This design was run with a modified .lib file in place of the original IHP SG13G2 PDK's. Gate delays, capacitances and power were changed (see the excerpt below), so these are not the results of the original IHP SG13G2. The PDK's .lef, .gds and wire RC files are unchanged.

### src/rtl/traffic_pkg.sv
// Shared constants for the traffic light front end: debounce defaults and
// direction encoding common with the light controller.
package traffic_pkg;

  localparam int unsigned DEBOUNCE_CYCLES_DEFAULT = 4;
  localparam int unsigned CNT_W_DEFAULT           = 3;
  localparam int unsigned NUM_DIRS                = 2;

  // Must match the light controller's state encoding.
  typedef enum logic {
    DIR_NS = 1'b0,
    DIR_EW = 1'b1
  } dir_e;

endpackage : traffic_pkg

### src/rtl/sensor_debounce.sv
// One loop-detector channel: 2-flop synchronizer, stability counter and a
// demand latch that only the direction's green can clear.
module sensor_debounce
  import traffic_pkg::*;
#(
  parameter int unsigned DEBOUNCE_CYCLES = DEBOUNCE_CYCLES_DEFAULT,
  parameter int unsigned CNT_W           = CNT_W_DEFAULT
) (
  input  logic clock,
  input  logic reset_n,
  input  logic raw,
  input  logic lite,
  output logic car
);

  localparam logic [CNT_W-1:0] CNT_LAST = CNT_W'(DEBOUNCE_CYCLES - 1);

  logic             sync1_q, sync2_q;
  logic             deb_q, deb_d;
  logic [CNT_W-1:0] cnt_q, cnt_d;
  logic             req_q, req_d;

  // Debounce counter and request latch next-state.
  always_comb begin
    deb_d = deb_q;
    cnt_d = '0;
    req_d = req_q;

    if (sync2_q != deb_q) begin
      if (cnt_q == CNT_LAST) begin
        deb_d = sync2_q;
      end else begin
        cnt_d = cnt_q + CNT_W'(1);
      end
    end

    // A present car always wins over a green; a departed car waits for green.
    if (deb_q) begin
      req_d = 1'b1;
    end else if (lite) begin
      req_d = 1'b0;
    end
  end

  always_ff @(posedge clock) begin
    if (!reset_n) begin
      sync1_q <= 1'b0;
      sync2_q <= 1'b0;
      deb_q   <= 1'b0;
      cnt_q   <= '0;
      req_q   <= 1'b0;
    end else begin
      sync1_q <= raw;
      sync2_q <= sync1_q;
      deb_q   <= deb_d;
      cnt_q   <= cnt_d;
      req_q   <= req_d;
    end
  end

  assign car = req_q;

endmodule : sensor_debounce

### src/rtl/car_sensor_conditioner.sv
// Conditions the EW and NS loop detectors into latched, registered car
// demands for the light controller; the two channels are fully independent.
module car_sensor_conditioner
  import traffic_pkg::*;
#(
  parameter int unsigned DEBOUNCE_CYCLES = DEBOUNCE_CYCLES_DEFAULT,
  parameter int unsigned CNT_W           = CNT_W_DEFAULT
) (
  input  logic clock,
  input  logic reset_n,
  input  logic ew_sensor_raw,
  input  logic ns_sensor_raw,
  input  logic EWLite,
  input  logic NSLite,
  output logic EWCar,
  output logic NSCar
);

  logic [NUM_DIRS-1:0] raw_vec;
  logic [NUM_DIRS-1:0] lite_vec;
  logic [NUM_DIRS-1:0] car_vec;

  assign raw_vec[DIR_EW]  = ew_sensor_raw;
  assign raw_vec[DIR_NS]  = ns_sensor_raw;
  assign lite_vec[DIR_EW] = EWLite;
  assign lite_vec[DIR_NS] = NSLite;

  for (genvar d = 0; d < NUM_DIRS; d++) begin : g_chan
    sensor_debounce #(
      .DEBOUNCE_CYCLES (DEBOUNCE_CYCLES),
      .CNT_W           (CNT_W)
    ) u_chan (
      .clock   (clock),
      .reset_n (reset_n),
      .raw     (raw_vec[d]),
      .lite    (lite_vec[d]),
      .car     (car_vec[d])
    );
  end

  assign EWCar = car_vec[DIR_EW];
  assign NSCar = car_vec[DIR_NS];

endmodule : car_sensor_conditioner

### config.mk
export PLATFORM = ihp-sg13g2
export DESIGN_NAME = car_sensor_conditioner
export DESIGN_NICKNAME = d
export VERILOG_FILES = /design/src/rtl/traffic_pkg.sv /design/src/rtl/sensor_debounce.sv /design/src/rtl/car_sensor_conditioner.sv
export SDC_FILE = /design/constraint.sdc
export NUM_CORES = 1
export LEC_CHECK = 0
export BUFFER_PORTS_ARGS = -buffer_cell sg13g2_buf_2
export CAP_MARGIN = 10
export CORE_AREA = 20 20 83 86
export DETAILED_ROUTE_END_ITERATION = 6
export DIE_AREA = 0 0 103 106
export GPL_TIMING_DRIVEN = 0
export LIB_FILES = /design/modified/sg13g2_stdcell_typ_1p20V_25C.lib
export PLACE_DENSITY = 0.47
export RECOVER_POWER = 50
export SLEW_MARGIN = 15
export SYNTH_ARGS = -nofsm -noshare
export SYNTH_HDL_FRONTEND = slang
export SYNTH_SLANG_ARGS = --single-unit
### constraint.sdc
create_clock -name clock -period 0.9 [get_ports clock]
set_clock_uncertainty 0.05 [all_clocks]
set_input_delay 0.18 -clock clock [delete_from_list [all_inputs] [get_ports clock]]
set_output_delay 0.18 -clock clock [all_outputs]
set_load 0.05 [all_outputs]
### ihp-sg13g2_excerpts/config.mk
# From ihp-sg13g2/config.mk (excerpt)
# A value set with ?= is a default, which the design's own settings replace.
export DONT_USE_CELLS += \
sg13g2_lgcp_1 \
sg13g2_sighold \
sg13g2_slgcp_1 \
sg13g2_dfrbp_2
export IO_PLACER_V ?= Metal2
export IO_PLACER_H ?= Metal3
export CORE_MARGIN ?= 17.5
export PLACE_DENSITY ?= 0.65
export MIN_ROUTING_LAYER    ?= Metal2
export MAX_ROUTING_LAYER    ?= Metal5
### ihp-sg13g2_excerpts/tech.lef
# From ihp-sg13g2/lef/sg13g2_tech.lef (excerpt)
LAYER Metal2
  TYPE ROUTING ;
  DIRECTION VERTICAL ;
  PITCH 0.48 ;
  WIDTH 0.20 ;
END Metal2
LAYER Metal3
  TYPE ROUTING ;
  DIRECTION HORIZONTAL ;
  PITCH 0.42 ;
  WIDTH 0.20 ;
END Metal3
LAYER Metal4
  TYPE ROUTING ;
  DIRECTION VERTICAL ;
  PITCH 0.48 ;
  WIDTH 0.20 ;
END Metal4
LAYER Metal5
  TYPE ROUTING ;
  DIRECTION HORIZONTAL ;
  PITCH 0.42 ;
  WIDTH 0.20 ;
END Metal5
# From ihp-sg13g2/lef/sg13g2_stdcell.lef (excerpt)
SITE CoreSite
  CLASS CORE ;
  SIZE 0.48 BY 3.78 ;
END CoreSite
### ihp-sg13g2_excerpts/setRC.tcl
# From ihp-sg13g2/setRC.tcl (excerpt)
# kohm/um and pF/um, for estimates until the routed wires are extracted.
set_layer_rc -layer Metal2 -resistance 2.53519E-03 -capacitance 1.69121E-04
set_layer_rc -layer Metal3 -resistance 1.54329E-03 -capacitance 1.82832E-04
set_layer_rc -layer Metal4 -resistance 6.31424E-04 -capacitance 1.66454E-04
set_layer_rc -layer Metal5 -resistance 6.84051E-04 -capacitance 8.57431E-05
set_wire_rc -signal -resistance 2.07259E-03 -capacitance 1.73072E-04
set_wire_rc -clock -resistance 2.48603E-03 -capacitance 1.44812E-04
### ihp-sg13g2_excerpts/modified/cells.lib
/* Modified .lib (not the original IHP SG13G2 values) */
/* An excerpt, not the whole library; the values are the modified ones that the flow read. Cells:
   for some kinds of gate, the type with the most total area after synthesis of run 1. Some cells of
   the worst setup path after synthesis of run 1 are included. Delay tables are given for some arcs
   of that path, cut to the rows and columns near its slews and loads. Further tables are examples,
   with their first few index points only. Everything else is left out. */
/* /design/modified/sg13g2_stdcell_typ_1p20V_25C.lib (modified) */
library (sg13g2_stdcell_typ_1p20V_25C) {
  delay_model : table_lookup;
  capacitive_load_unit (1,pf);
  leakage_power_unit : "1pW";
  time_unit : "1ns";
  voltage_unit : "1V";
  nom_voltage : 1.2;
  power_lut_template (POWER_7x7ds1) {
    variable_1 : input_transition_time;
    variable_2 : total_output_net_capacitance;
  }
  lu_table_template (TIMING_DELAY_7x7ds1) {
    variable_1 : input_net_transition;
    variable_2 : total_output_net_capacitance;
  }
  power_lut_template (passive_POWER_7x1ds1) {
    variable_1 : input_transition_time;
  }
  cell (sg13g2_a21oi_1) {
    area : 9.072;
    cell_leakage_power : 88.1473;
    pin (Y) {
      direction : "output";
      function : "!((A1*A2)+B1)";
      timing () {
        related_pin : "A2";
        timing_sense : negative_unate;
        timing_type : combinational;
        cell_rise (TIMING_DELAY_7x7ds1) {
          index_1 ("0.0186, 0.0966");
          index_2 ("0.001, 0.0234");
          values ( \
            "0.0906601, 0.307644", \
            "0.137155, 0.362401" \
          );
        }
      }
    }
    pin (A1) {
      direction : "input";
      capacitance : 0.00334545;
      rise_capacitance : 0.00331437;
      fall_capacitance : 0.00337653;
    }
    pin (A2) {
      direction : "input";
      capacitance : 0.00338493;
      rise_capacitance : 0.00343636;
      fall_capacitance : 0.00333351;
    }
    pin (B1) {
      direction : "input";
      capacitance : 0.0031949;
      rise_capacitance : 0.00327317;
      fall_capacitance : 0.00311665;
    }
  }
  cell (sg13g2_and2_1) {
    area : 9.072;
    cell_leakage_power : 52.2918;
    pin (X) {
      direction : "output";
      function : "(A*B)";
      timing () {
        related_pin : "A";
        timing_sense : positive_unate;
        timing_type : combinational;
        cell_rise (TIMING_DELAY_7x7ds1) {
          index_1 ("0.0186, 0.0966, 0.174");
          index_2 ("0.001, 0.0234, 0.039");
          values ( \
            "0.117347, 0.239095, 0.316449", \
            "0.174322, 0.297794, 0.375013", \
            "0.211711, 0.336645, 0.414265" \
          );
        }
      }
      internal_power () {
        related_pin : "B";
        rise_power (POWER_7x7ds1) {
          index_1 ("0.0186, 0.0966");
          index_2 ("0.001, 0.0234, 0.039");
          values ( \
            "0.00667488, 0.00701866, 0.00702067", \
            "0.00646429, 0.00677204, 0.00685432" \
          );
        }
      }
    }
    pin (A) {
      direction : "input";
      capacitance : 0.00236458;
      rise_capacitance : 0.00236626;
      fall_capacitance : 0.00236289;
    }
    pin (B) {
      direction : "input";
      capacitance : 0.00235859;
      rise_capacitance : 0.00240823;
      fall_capacitance : 0.00230895;
    }
  }
  cell (sg13g2_dfrbpq_1) {
    area : 48.9888;
    cell_leakage_power : 193.996;
    pin (Q) {
      direction : "output";
      function : "IQ";
      timing () {
        related_pin : "CLK";
        timing_sense : non_unate;
        timing_type : rising_edge;
        cell_rise (TIMING_DELAY_7x7ds1) {
          index_1 ("0.0186, 0.0966");
          index_2 ("0.0234, 0.039, 0.0648");
          values ( \
            "0.241496, 0.28871, 0.367049", \
            "0.283075, 0.330416, 0.408364" \
          );
        }
      }
    }
    pin (CLK) {
      direction : "input";
      capacitance : 0.00265889;
      rise_capacitance : 0.00285058;
      fall_capacitance : 0.00243526;
      internal_power () {
        rise_power (passive_POWER_7x1ds1) {
          index_1 ("0.0186, 0.0966");
          values ( \
            "0.00894791, 0.00863501" \
          );
        }
      }
    }
    pin (D) {
      direction : "input";
      capacitance : 0.00136284;
      rise_capacitance : 0.00135315;
      fall_capacitance : 0.00137253;
    }
    pin (RESET_B) {
      direction : "input";
      capacitance : 0.00488319;
      rise_capacitance : 0.00489273;
      fall_capacitance : 0.00487524;
    }
    ff (IQ,IQN) {
      clear : "RESET_B'";
      clocked_on : "CLK";
      next_state : "D";
    }
  }
  cell (sg13g2_inv_1) {
    area : 5.4432;
    cell_leakage_power : 35.9118;
    pin (Y) {
      direction : "output";
      function : "!(A)";
      timing () {
        related_pin : "A";
        timing_sense : negative_unate;
        timing_type : combinational;
        cell_rise (TIMING_DELAY_7x7ds1) {
          index_1 ("0.0186, 0.0966, 0.174");
          index_2 ("0.001, 0.0234");
          values ( \
            "0.0252946, 0.104423", \
            "0.0489951, 0.156676", \
            "0.0608349, 0.198067" \
          );
        }
      }
    }
    pin (A) {
      direction : "input";
      capacitance : 0.00346961;
      rise_capacitance : 0.00353223;
      fall_capacitance : 0.00340701;
    }
  }
  cell (sg13g2_mux2_1) {
    area : 18.144;
    cell_leakage_power : 165.047;
    pin (X) {
      direction : "output";
      function : "(!S*A0)+(S*A1)";
      timing () {
        related_pin : "A0";
        timing_sense : positive_unate;
        timing_type : combinational;
        cell_rise (TIMING_DELAY_7x7ds1) {
          index_1 ("0.0186, 0.0966");
          index_2 ("0.001, 0.0234, 0.039");
          values ( \
            "0.118199, 0.223855, 0.290267", \
            "0.171331, 0.277485, 0.344041" \
          );
        }
      }
    }
    pin (A0) {
      direction : "input";
      capacitance : 0.00344788;
      rise_capacitance : 0.00350053;
      fall_capacitance : 0.00339522;
    }
    pin (A1) {
      direction : "input";
      capacitance : 0.00357692;
      rise_capacitance : 0.00362936;
      fall_capacitance : 0.00352448;
    }
    pin (S) {
      direction : "input";
      capacitance : 0.00626238;
      rise_capacitance : 0.00631977;
      fall_capacitance : 0.006205;
    }
  }
  cell (sg13g2_nand2b_1) {
    area : 9.072;
    pin (Y) {
      direction : "output";
      function : "!(!A_N*B)";
      timing () {
        related_pin : "B";
        timing_sense : negative_unate;
        timing_type : combinational;
        cell_fall (TIMING_DELAY_7x7ds1) {
          index_1 ("0.174, 0.3294");
          index_2 ("0.001, 0.0234");
          values ( \
            "0.0799515, 0.210761", \
            "0.0996479, 0.264756" \
          );
        }
      }
    }
    pin (A_N) {
      direction : "input";
      capacitance : 0.00188343;
      rise_capacitance : 0.00190856;
      fall_capacitance : 0.0018583;
    }
    pin (B) {
      direction : "input";
      capacitance : 0.00254131;
      rise_capacitance : 0.00264072;
      fall_capacitance : 0.00244191;
    }
  }
  cell (sg13g2_nand3b_1) {
    area : 12.7008;
    cell_leakage_power : 102.238;
    pin (Y) {
      direction : "output";
      function : "!(!A_N*B*C)";
    }
    pin (A_N) {
      direction : "input";
      capacitance : 0.00186695;
      rise_capacitance : 0.00189212;
      fall_capacitance : 0.00184178;
    }
    pin (B) {
      direction : "input";
      capacitance : 0.0024974;
      rise_capacitance : 0.00258618;
      fall_capacitance : 0.0024086;
    }
    pin (C) {
      direction : "input";
      capacitance : 0.00251147;
      rise_capacitance : 0.00261337;
      fall_capacitance : 0.00240957;
    }
  }
  cell (sg13g2_nor3_1) {
    area : 9.072;
    cell_leakage_power : 54.1979;
    pin (Y) {
      direction : "output";
      function : "!(A+B+C)";
      timing () {
        related_pin : "A";
        timing_sense : negative_unate;
        timing_type : combinational;
        cell_rise (TIMING_DELAY_7x7ds1) {
          index_1 ("0.0186, 0.0966, 0.174");
          index_2 ("0.001, 0.0234");
          values ( \
            "0.0852109, 0.305918", \
            "0.113597, 0.336312", \
            "0.130837, 0.360398" \
          );
        }
      }
    }
    pin (A) {
      direction : "input";
      capacitance : 0.00340241;
      rise_capacitance : 0.00335625;
      fall_capacitance : 0.00344856;
    }
    pin (B) {
      direction : "input";
      capacitance : 0.00341515;
      rise_capacitance : 0.00340429;
      fall_capacitance : 0.00342602;
    }
    pin (C) {
      direction : "input";
      capacitance : 0.0032756;
      rise_capacitance : 0.00336308;
      fall_capacitance : 0.00318811;
    }
  }
  cell (sg13g2_tiehi) {
    area : 7.2576;
    cell_leakage_power : 26.1297;
    pin (L_HI) {
      direction : "output";
      function : "1";
    }
  }
  cell (sg13g2_xnor2_1) {
    area : 14.5152;
    cell_leakage_power : 81.8021;
    pin (Y) {
      direction : "output";
      function : "!(A^B)";
      timing () {
        related_pin : "A";
        timing_sense : non_unate;
        timing_type : combinational;
        cell_rise (TIMING_DELAY_7x7ds1) {
          index_1 ("0.0186, 0.0966");
          index_2 ("0.001, 0.0234");
          values ( \
            "0.0788743, 0.270302", \
            "0.11881, 0.316945" \
          );
        }
      }
      internal_power () {
        related_pin : "B";
        rise_power (POWER_7x7ds1) {
          index_1 ("0.0186, 0.0966");
          index_2 ("0.001, 0.0234, 0.039");
          values ( \
            "0.00564781, 0.00562434, 0.0054962", \
            "0.0054084, 0.00552034, 0.00549314" \
          );
        }
      }
    }
    pin (A) {
      direction : "input";
      capacitance : 0.00579044;
      rise_capacitance : 0.00582463;
      fall_capacitance : 0.00575626;
    }
    pin (B) {
      direction : "input";
      capacitance : 0.00524096;
      rise_capacitance : 0.0052629;
      fall_capacitance : 0.00521902;
    }
  }
}
The following results are with the modified .lib, not the original.
# The excerpt's cells in the synthesized netlist of run 1
# synth_cell_usage
cell_type	n	area_um2
dfrbpq_1	14	685.8
and2_1	10	90.7
xnor2_1	4	58.1
mux2_1	2	36.3
nor3_1	4	36.3
nand3b_1	2	25.4
inv_1	4	21.8
a21oi_1	2	18.1
nand2b_1	2	18.1
tiehi	1	7.3
types not in the excerpt (2)	3	29.0
all cells	48	1027.0

# Cell delays on the worst setup path before layout of run 1
# OpenSTA, ideal clock, no wires.
# synth_launch
path_type	register to register
launch_clock_arrival_ns	0.0000
# synth_arcs
cell_type	pins	edge_in_out	in_slew_ns	fanout	load_pF	cell_delay_ns	out_arrival_ns
dfrbpq_1	CLK->Q	rise->rise	0.0000	2	0.0526	0.3202	0.3202
nand2b_1	B->Y	rise->fall	0.2401	1	0.0033	0.1035	0.4237
a21oi_1	A2->Y	fall->rise	0.0632	1	0.0014	0.1207	0.5444
# synth_path_end
t_arrival_ns	0.5444
required_time_ns	0.7050
setup_slack_ns	0.1606

The following results are with the modified .lib, not the original.
==> results of run 1 <==
## cell type report
class	count	area [sq um]	area share, %
Multi-Input combinational cell	28	316	25.0
Inverter	5	29.0	2.30
Clock buffer	3	27.2	2.16
Tie cell	14	102	8.05
Timing Repair Buffer	8	99.8	7.90
Sequential cell	14	689	54.6
## Yosys cell counts, drive strengths merged
master / number / area, sq um
a21oi: 2 / 18.1
and2: 10 / 90.7
dfrbpq: 14 / 686
inv: 5 / 29.0
mux2: 2 / 36.3
nand2b: 2 / 18.1
nand3b: 2 / 25.4
nor3: 4 / 36.3
nor4: 2 / 21.8
tiehi: 1 / 7.26
xnor2: 4 / 58.1
## per-stage QoR
step	hold WS, ns	power [mW]	instance area, sq um	instances	utilization [%]
after detailed placement	0.262	0.729	1190	69	31.6
after CTS	0.0697	0.893	1250	72	33.2
after global placement	0.254	0.727	1180	68	31.4
after global routing	0.0609	0.919	1260	72	33.5
after floorplan	0.240	0.716	1120	61	-
final	0.0845	0.880	1260	72	33.5
## cell usage in the layout (no fill, tap or decap), drive strengths merged
cell,n
inv,5
nand2b,2
nand3b,2
and2,10
mux2,2
xnor2,4
dfrbpq,14
nor4,2
a21oi,2
tiehi,14
nor3,4
buf,11
## cell families (layout without fill, tap and decap cells)
family	count (synthesis)	after routing	share of synthesized area [%]
and+or+nand+nor	20	20	18.7
DFF	14	14	66.8
buffers and inverters	5	16	2.83
xor gates and xnor gates	4	4	5.65
AOI/OAI and AO/OA	2	2	1.77
muxes	2	2	3.53
other	1	14	0.707
## power by group through the flow
stage               sequential, mW  clock (mW)  combinational [mW]
floorplan                    0.700           0              0.0161
global placement             0.700           0              0.0267
detailed placement           0.700           0              0.0284
CTS                          0.680       0.185              0.0285
global route                 0.680       0.205              0.0336
finish                       0.681       0.170              0.0289
## final timing paths
check                                          startpoint                         to  slack (ns)
worst min-delay path                        ew_sensor_raw   g_chan[1].u_chan.sync1_q        0.08
worst max register to register     g_chan[0].u_chan.deb_q  g_chan[0].u_chan.cnt_q[2]        0.07
worst min register to register  g_chan[1].u_chan.cnt_q[2]  g_chan[1].u_chan.cnt_q[2]        0.29
worst max-delay path                 g_chan[1].u_chan.car                      EWCar        0.02
## state kept, by name, summed over array words and instances, names as in the netlist
register and flops:
g_chan.u_chan.sync1_q 2, g_chan.u_chan.deb_q 2, g_chan.u_chan.cnt_q 6, g_chan.u_chan.sync2_q 2
g_chan.u_chan.car 2
## timing repair
action                     in CTS  in global routing
setup endpoints to repair       2                  6
pin swaps                       0                  2
gates resized for setup         6                  2
## layer usage
| layer | vias up | part of all wire [%] |
|---|---|---|
| Metal4 | 0 | 0 |
| Metal3 | 0 | 53 |
| Metal1 | 201 | - |
| Metal5 | - | 0 |
| Metal2 | 136 | 47 |
==> flow_metrics.tcl, run 1 <==
set metrics [dict create \
    cp-end-kind "primary output" \
    rsz0062_at_grt "true" \
    viasPerCell 4.68 \
    switching_share_pct 14.9 \
    powerDensity_mw_per_mm2 697 \
    critPathBufInv 1 \
    grt_pass1_wl_microns 2070 \
    place.gp.congestion 0.486 \
    preCtsSetupSlack_ns -0.304 \
    synth-seq-area-share_pct 66.8 \
    setup_ws_ns 0.0165 \
    fin_tns_setup_ns 0 \
    core_area_sq_mm 0.00377 \
    slew_headroom_pct 90.6 \
    wl_metal3_microns 637 \
    hold_violations 0 \
    p_leak_nw 73.2 \
    crit_family "flip-flops" \
    switching_power_mw 0.131 \
    cp_cell_sequence "buf_8" \
    cts_root_buf "buf_2" \
    clkTransAtPathRegs_ns 0.11 \
    dr.pass1.iters 2 \
    drive_above_1_share_pct 19.4 \
    fin_nets 80 \
    netlist_instances 48 \
    grt_pass1_vias 364 \
    status "finished, final reports clean" \
    syn_to_final_growth_pct 23.0 \
    initial_utilization_pct 27.2 \
    cts_max_level 1 \
    wirelength_microns 1210 \
    r2r_cells 2 \
    power_frac_comb_pct 3.3 \
    diodes 0 \
    synth.cell_area_sq_mm 0.00103 \
    drv_cap 0 \
    grt.busiest_layer "Metal2" \
    min_path_type "in2reg" \
    synth-seq-cells 14 \
    peakVddDrop_mv 1.84 \
    whs_path_depth 2 \
    finalCritPeriodShare_pct 98.2 \
    slowest_stage "dfrbpq_2" \
    clock-sinks 14 \
    fill_cells 251 \
    die_h_microns 106 \
    tapCellCount 0 \
    clk_latency_ns 0.27 \
    yosysUniqueCellTypes 12 \
    worst_pin_slew_ns 0.236 \
    drt-metal2-wl_microns 574 \
    antenna_found_initial 0 \
    max-clock-path-buffers 2 \
    power.internal_mw 0.748 \
    synth_area_per_cell_sq_um 21.4 \
    yosys_warnings 1 \
    grt_max_degree 9 \
    power.share.clock_pct 19.3 \
    start_kind "register" \
    wl_metal4_microns 0 \
    hold_buffers 0 \
    finalSetupViolations 0 \
    ios 8 \
    drc 0 \
    row_count 16 \
    timing.fmax_mhz 1130 \
    drt_iter0_markers 15 \
    port_buffers 7 \
    worstSetupPathType "reg2out" \
    grt_usage_pct 1.90 \
    arrival_ns 0.65 \
    crit_path_max_incr_delay_ns 0.25 \
    wl_per_cell_microns 16.8 \
    metal3_usage_pct 3.65 \
    final_max_slew_viol_count 0 \
    grt-ovfl-total 0 \
    crit_fanout 2 \
    grtUsagemetal2_pct 3.95 \
    critPathRequiredTime_ns 0.67 \
    drv_fanout 0 \
    p_seq_share_pct 77.4 \
    cts_buffers 3 \
    vias 337 \
    dieArea_sq_mm 0.0109 \
    dp_hpwl_microns 947 \
    fp.dieW_microns 103 \
    grtUsagemetal4_pct 0 \
    postCtsSetupRepairBufs 0 \
    ant_nets 0 \
    fin_crit_ns 0.883 \
    cts_tree "built" \
    path_depth 1 \
]
(Power assumes the default switching activity.)
==> run 2: changes to the inputs <==
--- a/config.mk
+++ b/config.mk
@@ -8,6 +8,7 @@
 export BUFFER_PORTS_ARGS = -buffer_cell sg13g2_buf_2
 export CAP_MARGIN = 10
 export CORE_AREA = 20 20 83 86
+export CTS_BUF_LIST = sg13g2_buf_16
 export DETAILED_ROUTE_END_ITERATION = 6
 export DIE_AREA = 0 0 103 106
 export GPL_TIMING_DRIVEN = 0
The following results are with the modified .lib, not the original.
==> run 2 against run 1 <==
Power grew 51%. Register-to-register slack gained 0.02 ns. Cell count is the same. Count of clock-buffer cells in the layout is the same. Sequential power grew 2%. Global-route usage grew 0.15 points. Largest power group unchanged.
==> flow_metrics.tcl, run 2 (synthesis results as in run 1) <==
set metrics [dict create \
    grt_usage_pct 2.05 \
    place.gp.congestion 0.486 \
    diodes 0 \
    tapCellCount 0 \
    p_leak_nw 72.8 \
    utilization_pct 35.8 \
    p_seq_share_pct 52.2 \
    drive_above_1_share_pct 18.1 \
    cp-end-kind "primary output" \
    cts_buffers 3 \
    clk_latency_ns 0.20 \
    post-place-cells 69 \
    grt_max_degree 9 \
    power.internal_mw 1.13 \
    p_total_mw 1.33 \
    max-clock-path-buffers 2 \
    ios 8 \
    max_flop_register "g_chan.u_chan.cnt_q" \
    antenna_found_initial 0 \
    row_count 16 \
    viasPerCell 4.69 \
    drv_fanout 0 \
    dr.pass1.iters 2 \
    powerDensity_mw_per_mm2 982 \
    cts_root_buf "buf_16" \
    largest_reg_flops 6 \
    crit_family "buffers and inverters" \
    worst_pin_slew_ns 0.233 \
    dp_hpwl_microns 947 \
    critPathRequiredTime_ns 0.67 \
    critPathBufInv 1 \
    grt_pass1_wl_microns 2140 \
    hold_violations 0 \
    switching_power_mw 0.193 \
    drv_cap 0 \
    slowest_stage "buf_2" \
    cts_max_level 1 \
    fin_nets 80 \
    finalCritPeriodShare_pct 94.4 \
    die_h_microns 106 \
    cp_cell_sequence "buf_2" \
    final_cell_mix "dfrbpq_1, tiehi, and2_1" \
    start_kind "register" \
    wl_per_cell_microns 17.3 \
    clkTransAtPathRegs_ns 0.03 \
    worstSetupPathType "reg2out" \
    drc 0 \
    status "finished, final reports clean" \
    finalSetupViolations 0 \
    fin_tns_setup_ns 0 \
    timing.fmax_mhz 1180 \
    crit_fanout 2 \
    power_frac_comb_pct 2.3 \
    port_buffers 7 \
    initial_utilization_pct 27.2 \
    ant_nets 0 \
    timing.hold.ws_ns 0.175 \
    power.share.clock_pct 45.5 \
    arrival_ns 0.62 \
    min_path_type "in2reg" \
    cts_tree "built" \
    clock-sinks 14 \
    grt_pass1_vias 366 \
    wirelength_microns 1250 \
    core_area_sq_mm 0.00377 \
    final_max_slew_viol_count 0 \
    fp.dieW_microns 103 \
    vias 338 \
    dieArea_sq_mm 0.0109 \
    crit_path_max_incr_delay_ns 0.22 \
    peakVddDrop_mv 5.90 \
    syn_to_final_growth_pct 31.4 \
    finalNonFillerCells 72 \
    fill_cells 245 \
    grt-ovfl-total 0 \
    rsz0062_at_grt "false" \
    switching_share_pct 14.5 \
    slew_headroom_pct 90.7 \
    drt_iter0_markers 27 \
    postCtsSetupRepairBufs 0 \
    fin_crit_ns 0.849 \
]
-- run 2: cell types whose count changed in the layout (fill, tap and decap cells not counted) --
cell      before  now
inv_4          0    1
buf_4          0    1
buf_8          2    0
buf_1          1    0
buf_16         0    3
dfrbpq_1      12   14
dfrbpq_2       2    0
inv_2          1    0
buf_2          8    7
-- run 2: cell type report --
cell class | count | area, sq um | area share [%]
Clock buffer | 3 | 136 | 10.1
Timing Repair Buffer | 8 | 78.0 | 5.78
Inverter | 5 | 32.7 | 2.42
Sequential cell | 14 | 686 | 50.8
Multi-Input combinational cell | 28 | 316 | 23.4
Tie cell | 14 | 102 | 7.53
-- run 2: per-layer routing --
| layer | wire length, microns | global-route usage (%) | vias up | share of wire [%] |
|---|---|---|---|---|
| Metal1 | - | - | 201 | - |
| Metal2 | 594 | 4.69 | 137 | 48 |
| Metal3 | 655 | 3.65 | 0 | 52 |
| Metal4 | 0 | 0 | 0 | 0 |
| Metal5 | 0 | 0 | - | 0 |
-- run 2: power groups by stage --
| stage | combinational, mW | clock [mW] | sequential (mW) |
|---|---|---|---|
| 2_1_floorplan | 0.0161 | 0 | 0.700 |
| 3_3_place_gp | 0.0267 | 0 | 0.700 |
| 3_5_place_dp | 0.0284 | 0 | 0.700 |
| 4_1_cts | 0.0289 | 0.615 | 0.692 |
| 5_1_grt | 0.0348 | 0.640 | 0.693 |
| 6_report | 0.0301 | 0.603 | 0.693 |
-- run 2: path summary, 6_finish.rpt --
kind	start	to	slack, ns	cells past startpoint
max	g_chan[1].u_chan.car	EWCar	0.05	1
min	ew_sensor_raw	g_chan[1].u_chan.sync1_q	0.18	2
max reg2reg	g_chan[0].u_chan.deb_q	g_chan[0].u_chan.cnt_q[2]	0.09	2
min reg2reg	g_chan[1].u_chan.cnt_q[2]	g_chan[1].u_chan.cnt_q[2]	0.27	2
-- run 2: repair_timing --
item	in CTS	in global routing
setup endpoints to repair	8	3
gates cloned	0	0
hold buffers	0	0
gates resized for setup	1	3
-- run 2: through the flow --
step	setup WS (ns)	instance area (sq um)
2_1_floorplan	0.161	1120
3_3_place_gp	-0.0215	1180
3_5_place_dp	-0.304	1190
4_1_cts	0.0288	1330
5_1_grt	0.00782	1350
6_report	0.0507	1350
==> run 3: changes to the inputs <==
--- a/config.mk
+++ b/config.mk
@@ -5,15 +5,15 @@
 export SDC_FILE = /design/constraint.sdc
 export NUM_CORES = 1
 export LEC_CHECK = 0
-export BUFFER_PORTS_ARGS = -buffer_cell sg13g2_buf_2
 export CAP_MARGIN = 10
 export CORE_AREA = 20 20 83 86
 export CTS_BUF_LIST = sg13g2_buf_16
 export DETAILED_ROUTE_END_ITERATION = 6
 export DIE_AREA = 0 0 103 106
+export DONT_BUFFER_PORTS = 1
 export GPL_TIMING_DRIVEN = 0
 export LIB_FILES = /design/modified/sg13g2_stdcell_typ_1p20V_25C.lib
-export PLACE_DENSITY = 0.47
+export PLACE_DENSITY = 0.45
 export RECOVER_POWER = 50
 export SLEW_MARGIN = 15
 export SYNTH_ARGS = -nofsm -noshare
The following results are with the modified .lib, not the original.
==> run 3 against run 2 <==
Critical path depth up 1. Die area unchanged. Combinational power down 36%. Via count fell by 14%. Register-to-register slack is essentially flat. Worst setup slack better by 0.034 ns. Cell count fell by 11%. Sequential cell count stayed put. Sequential share of layout area increased by 3.3 points. Global-route usage shrank 0.22 points. Critical path type is now reg2reg. Highest routed layer unchanged.
==> flow_metrics.tcl, run 3 (synthesis results as in run 1) <==
set metrics [dict create \
    vias 289 \
    drv_cap 0 \
    dp_hpwl_microns 891 \
    crit_fanout 3 \
    initial_utilization_pct 27.2 \
    power.share.clock_pct 45.3 \
    grt-ovfl-total 0 \
    fill_cells 243 \
    timing.fmax_mhz 1230 \
    fin_nets 72 \
    place.gp.congestion 0.479 \
    min_from "reset_n" \
    powerDensity_mw_per_mm2 1030 \
    power_frac_comb_pct 1.5 \
    cts_tree "built" \
    drt_iter0_markers 5 \
    row_count 16 \
    finalSetupViolations 0 \
    final_max_slew_viol_count 0 \
    p_seq_share_pct 53.3 \
    final_cell_mix "dfrbpq_1, tiehi, and2_1" \
    max_flop_register "g_chan.u_chan.cnt_q" \
    hold_buffers 0 \
    ant_nets 0 \
    switching_share_pct 13.4 \
    peakVddDrop_mv 10.7 \
    worst_pin_slew_ns 0.252 \
    fp.dieW_microns 103 \
    cp-end-kind "register" \
    cts_buffers 3 \
    die_h_microns 106 \
    wl_metal4_microns 0 \
    clock-sinks 14 \
    wl_metal3_microns 577 \
    setup_ws_ns 0.0844 \
    wl_per_cell_microns 17.9 \
    drt-metal2-wl_microns 570 \
    drv_fanout 0 \
    power.internal_mw 1.13 \
    cts_root_buf "buf_16" \
    dieArea_sq_mm 0.0109 \
    diodes 0 \
    core_area_sq_mm 0.00377 \
    critPathRequiredTime_ns 0.88 \
    tapCellCount 0 \
    grt_usage_pct 1.83 \
    area.sequential_sq_um 686 \
    whs_path_depth 1 \
    largest_reg_flops 6 \
    wirelength_microns 1150 \
    status "finished, final reports clean" \
    syn_to_final_growth_pct 23.5 \
    ios 8 \
    dr.pass1.iters 2 \
    grt_pass1_vias 340 \
    switching_power_mw 0.174 \
    r2r_cells 2 \
    multi_input_area_sq_um 316 \
    r2r_end "g_chan[0].u_chan.cnt_q[2]" \
    min_to "g_chan[0].u_chan.sync2_q" \
    grt_max_degree 10 \
    arrival_ns 0.80 \
    reg2reg_slack_ns 0.08 \
    cts_max_level 1 \
    dr.max_layer_used "Metal3" \
    drive_above_1_share_pct 7.81 \
    clk_latency_ns 0.19 \
    slew_headroom_pct 90.0 \
    clkTransAtPathRegs_ns 0.03 \
    start_kind "register" \
    finalCritPeriodShare_pct 90.6 \
    drc 0 \
    r2r_start "g_chan[0].u_chan.deb_q" \
    fin_tns_setup_ns 0 \
    preCtsSetupSlack_ns 0.0590 \
    min_path_type "in2reg" \
    worstSetupPathType "reg2reg" \
    rsz0062_at_grt "false" \
    antenna_found_initial 0 \
    port_buffers 0 \
    max-clock-path-buffers 2 \
    hold_violations 0 \
    p_leak_nw 74.3 \
    grt_pass1_wl_microns 2020 \
    viasPerCell 4.52 \
    fin_crit_ns 0.816 \
]
[run 3: changes by cell type in the layout (fill, tap and decap cells not counted)]
cell	previous run	this run
buf_2	7	0
buf_4	1	0
inv_2	0	1
inv_4	1	0
[run 3: worst max-delay path, cell delays in order, from the launching register on]
cell and delay (ns):
dfrbpq_1 0.21, xnor2_1 0.22, nor4_1 0.17
[run 3: worst max-delay path by stage]
stage	slack (ns)	start	endpoint	depth (start not counted)
2_1_floorplan	0.16	g_chan[0].u_chan.car	g_chan[0].u_chan.car	2
3_3_place_gp	0.08	g_chan[1].u_chan.deb_q	g_chan[1].u_chan.cnt_q[2]	2
3_5_place_dp	0.06	g_chan[1].u_chan.deb_q	g_chan[1].u_chan.cnt_q[2]	2
4_1_cts	0.05	g_chan[1].u_chan.deb_q	g_chan[1].u_chan.cnt_q[2]	2
5_1_grt	0.01	g_chan[1].u_chan.deb_q	g_chan[1].u_chan.cnt_q[1]	2
6_report	0.08	g_chan[0].u_chan.deb_q	g_chan[0].u_chan.cnt_q[2]	2
[run 3: cell type report]
class	instances	area share, %
Clock buffer	3	10.7
Inverter	5	2.29
Multi-Input combinational cell	28	24.9
Sequential cell	14	54.1
Tie cell	14	8.01
[run 3: power by group through the flow]
stage | Combinational (mW) | Sequential (mW) | Clock, mW
2_1_floorplan | 0.0161 | 0.700 | 0
3_3_place_gp | 0.0179 | 0.700 | 0
3_5_place_dp | 0.0183 | 0.700 | 0
4_1_cts | 0.0183 | 0.693 | 0.604
5_1_grt | 0.0231 | 0.693 | 0.621
6_report | 0.0192 | 0.693 | 0.589
[run 3: per-stage QoR]
step / total power, mW / cell area [sq um] / instances / util (%) / hold slack (ns)
finish: 1.30 / 1270 / 64 / 33.6 / 0.0629
global placement: 0.718 / 1120 / 61 / 29.7 / 0.253
detailed placement: 0.719 / 1120 / 61 / 29.7 / 0.262
floorplan: 0.716 / 1120 / 61 / - / 0.240
global route: 1.34 / 1270 / 64 / 33.6 / 0.0544
CTS: 1.31 / 1260 / 64 / 33.3 / 0.0576
[run 3: routing by layer]
metal | vias up | GRT usage [%]
Metal5 | - | 0
Metal4 | 0 | 0
Metal3 | 0 | 3.00
Metal2 | 104 | 4.55
Metal1 | 185 | -
[run 3: what timing repair did]
item	4_1_cts	5_1_grt
setup buffers	0	0
endpoints found under the setup margin	0	1
resized for setup	0	1
hold endpoints to repair	0	0
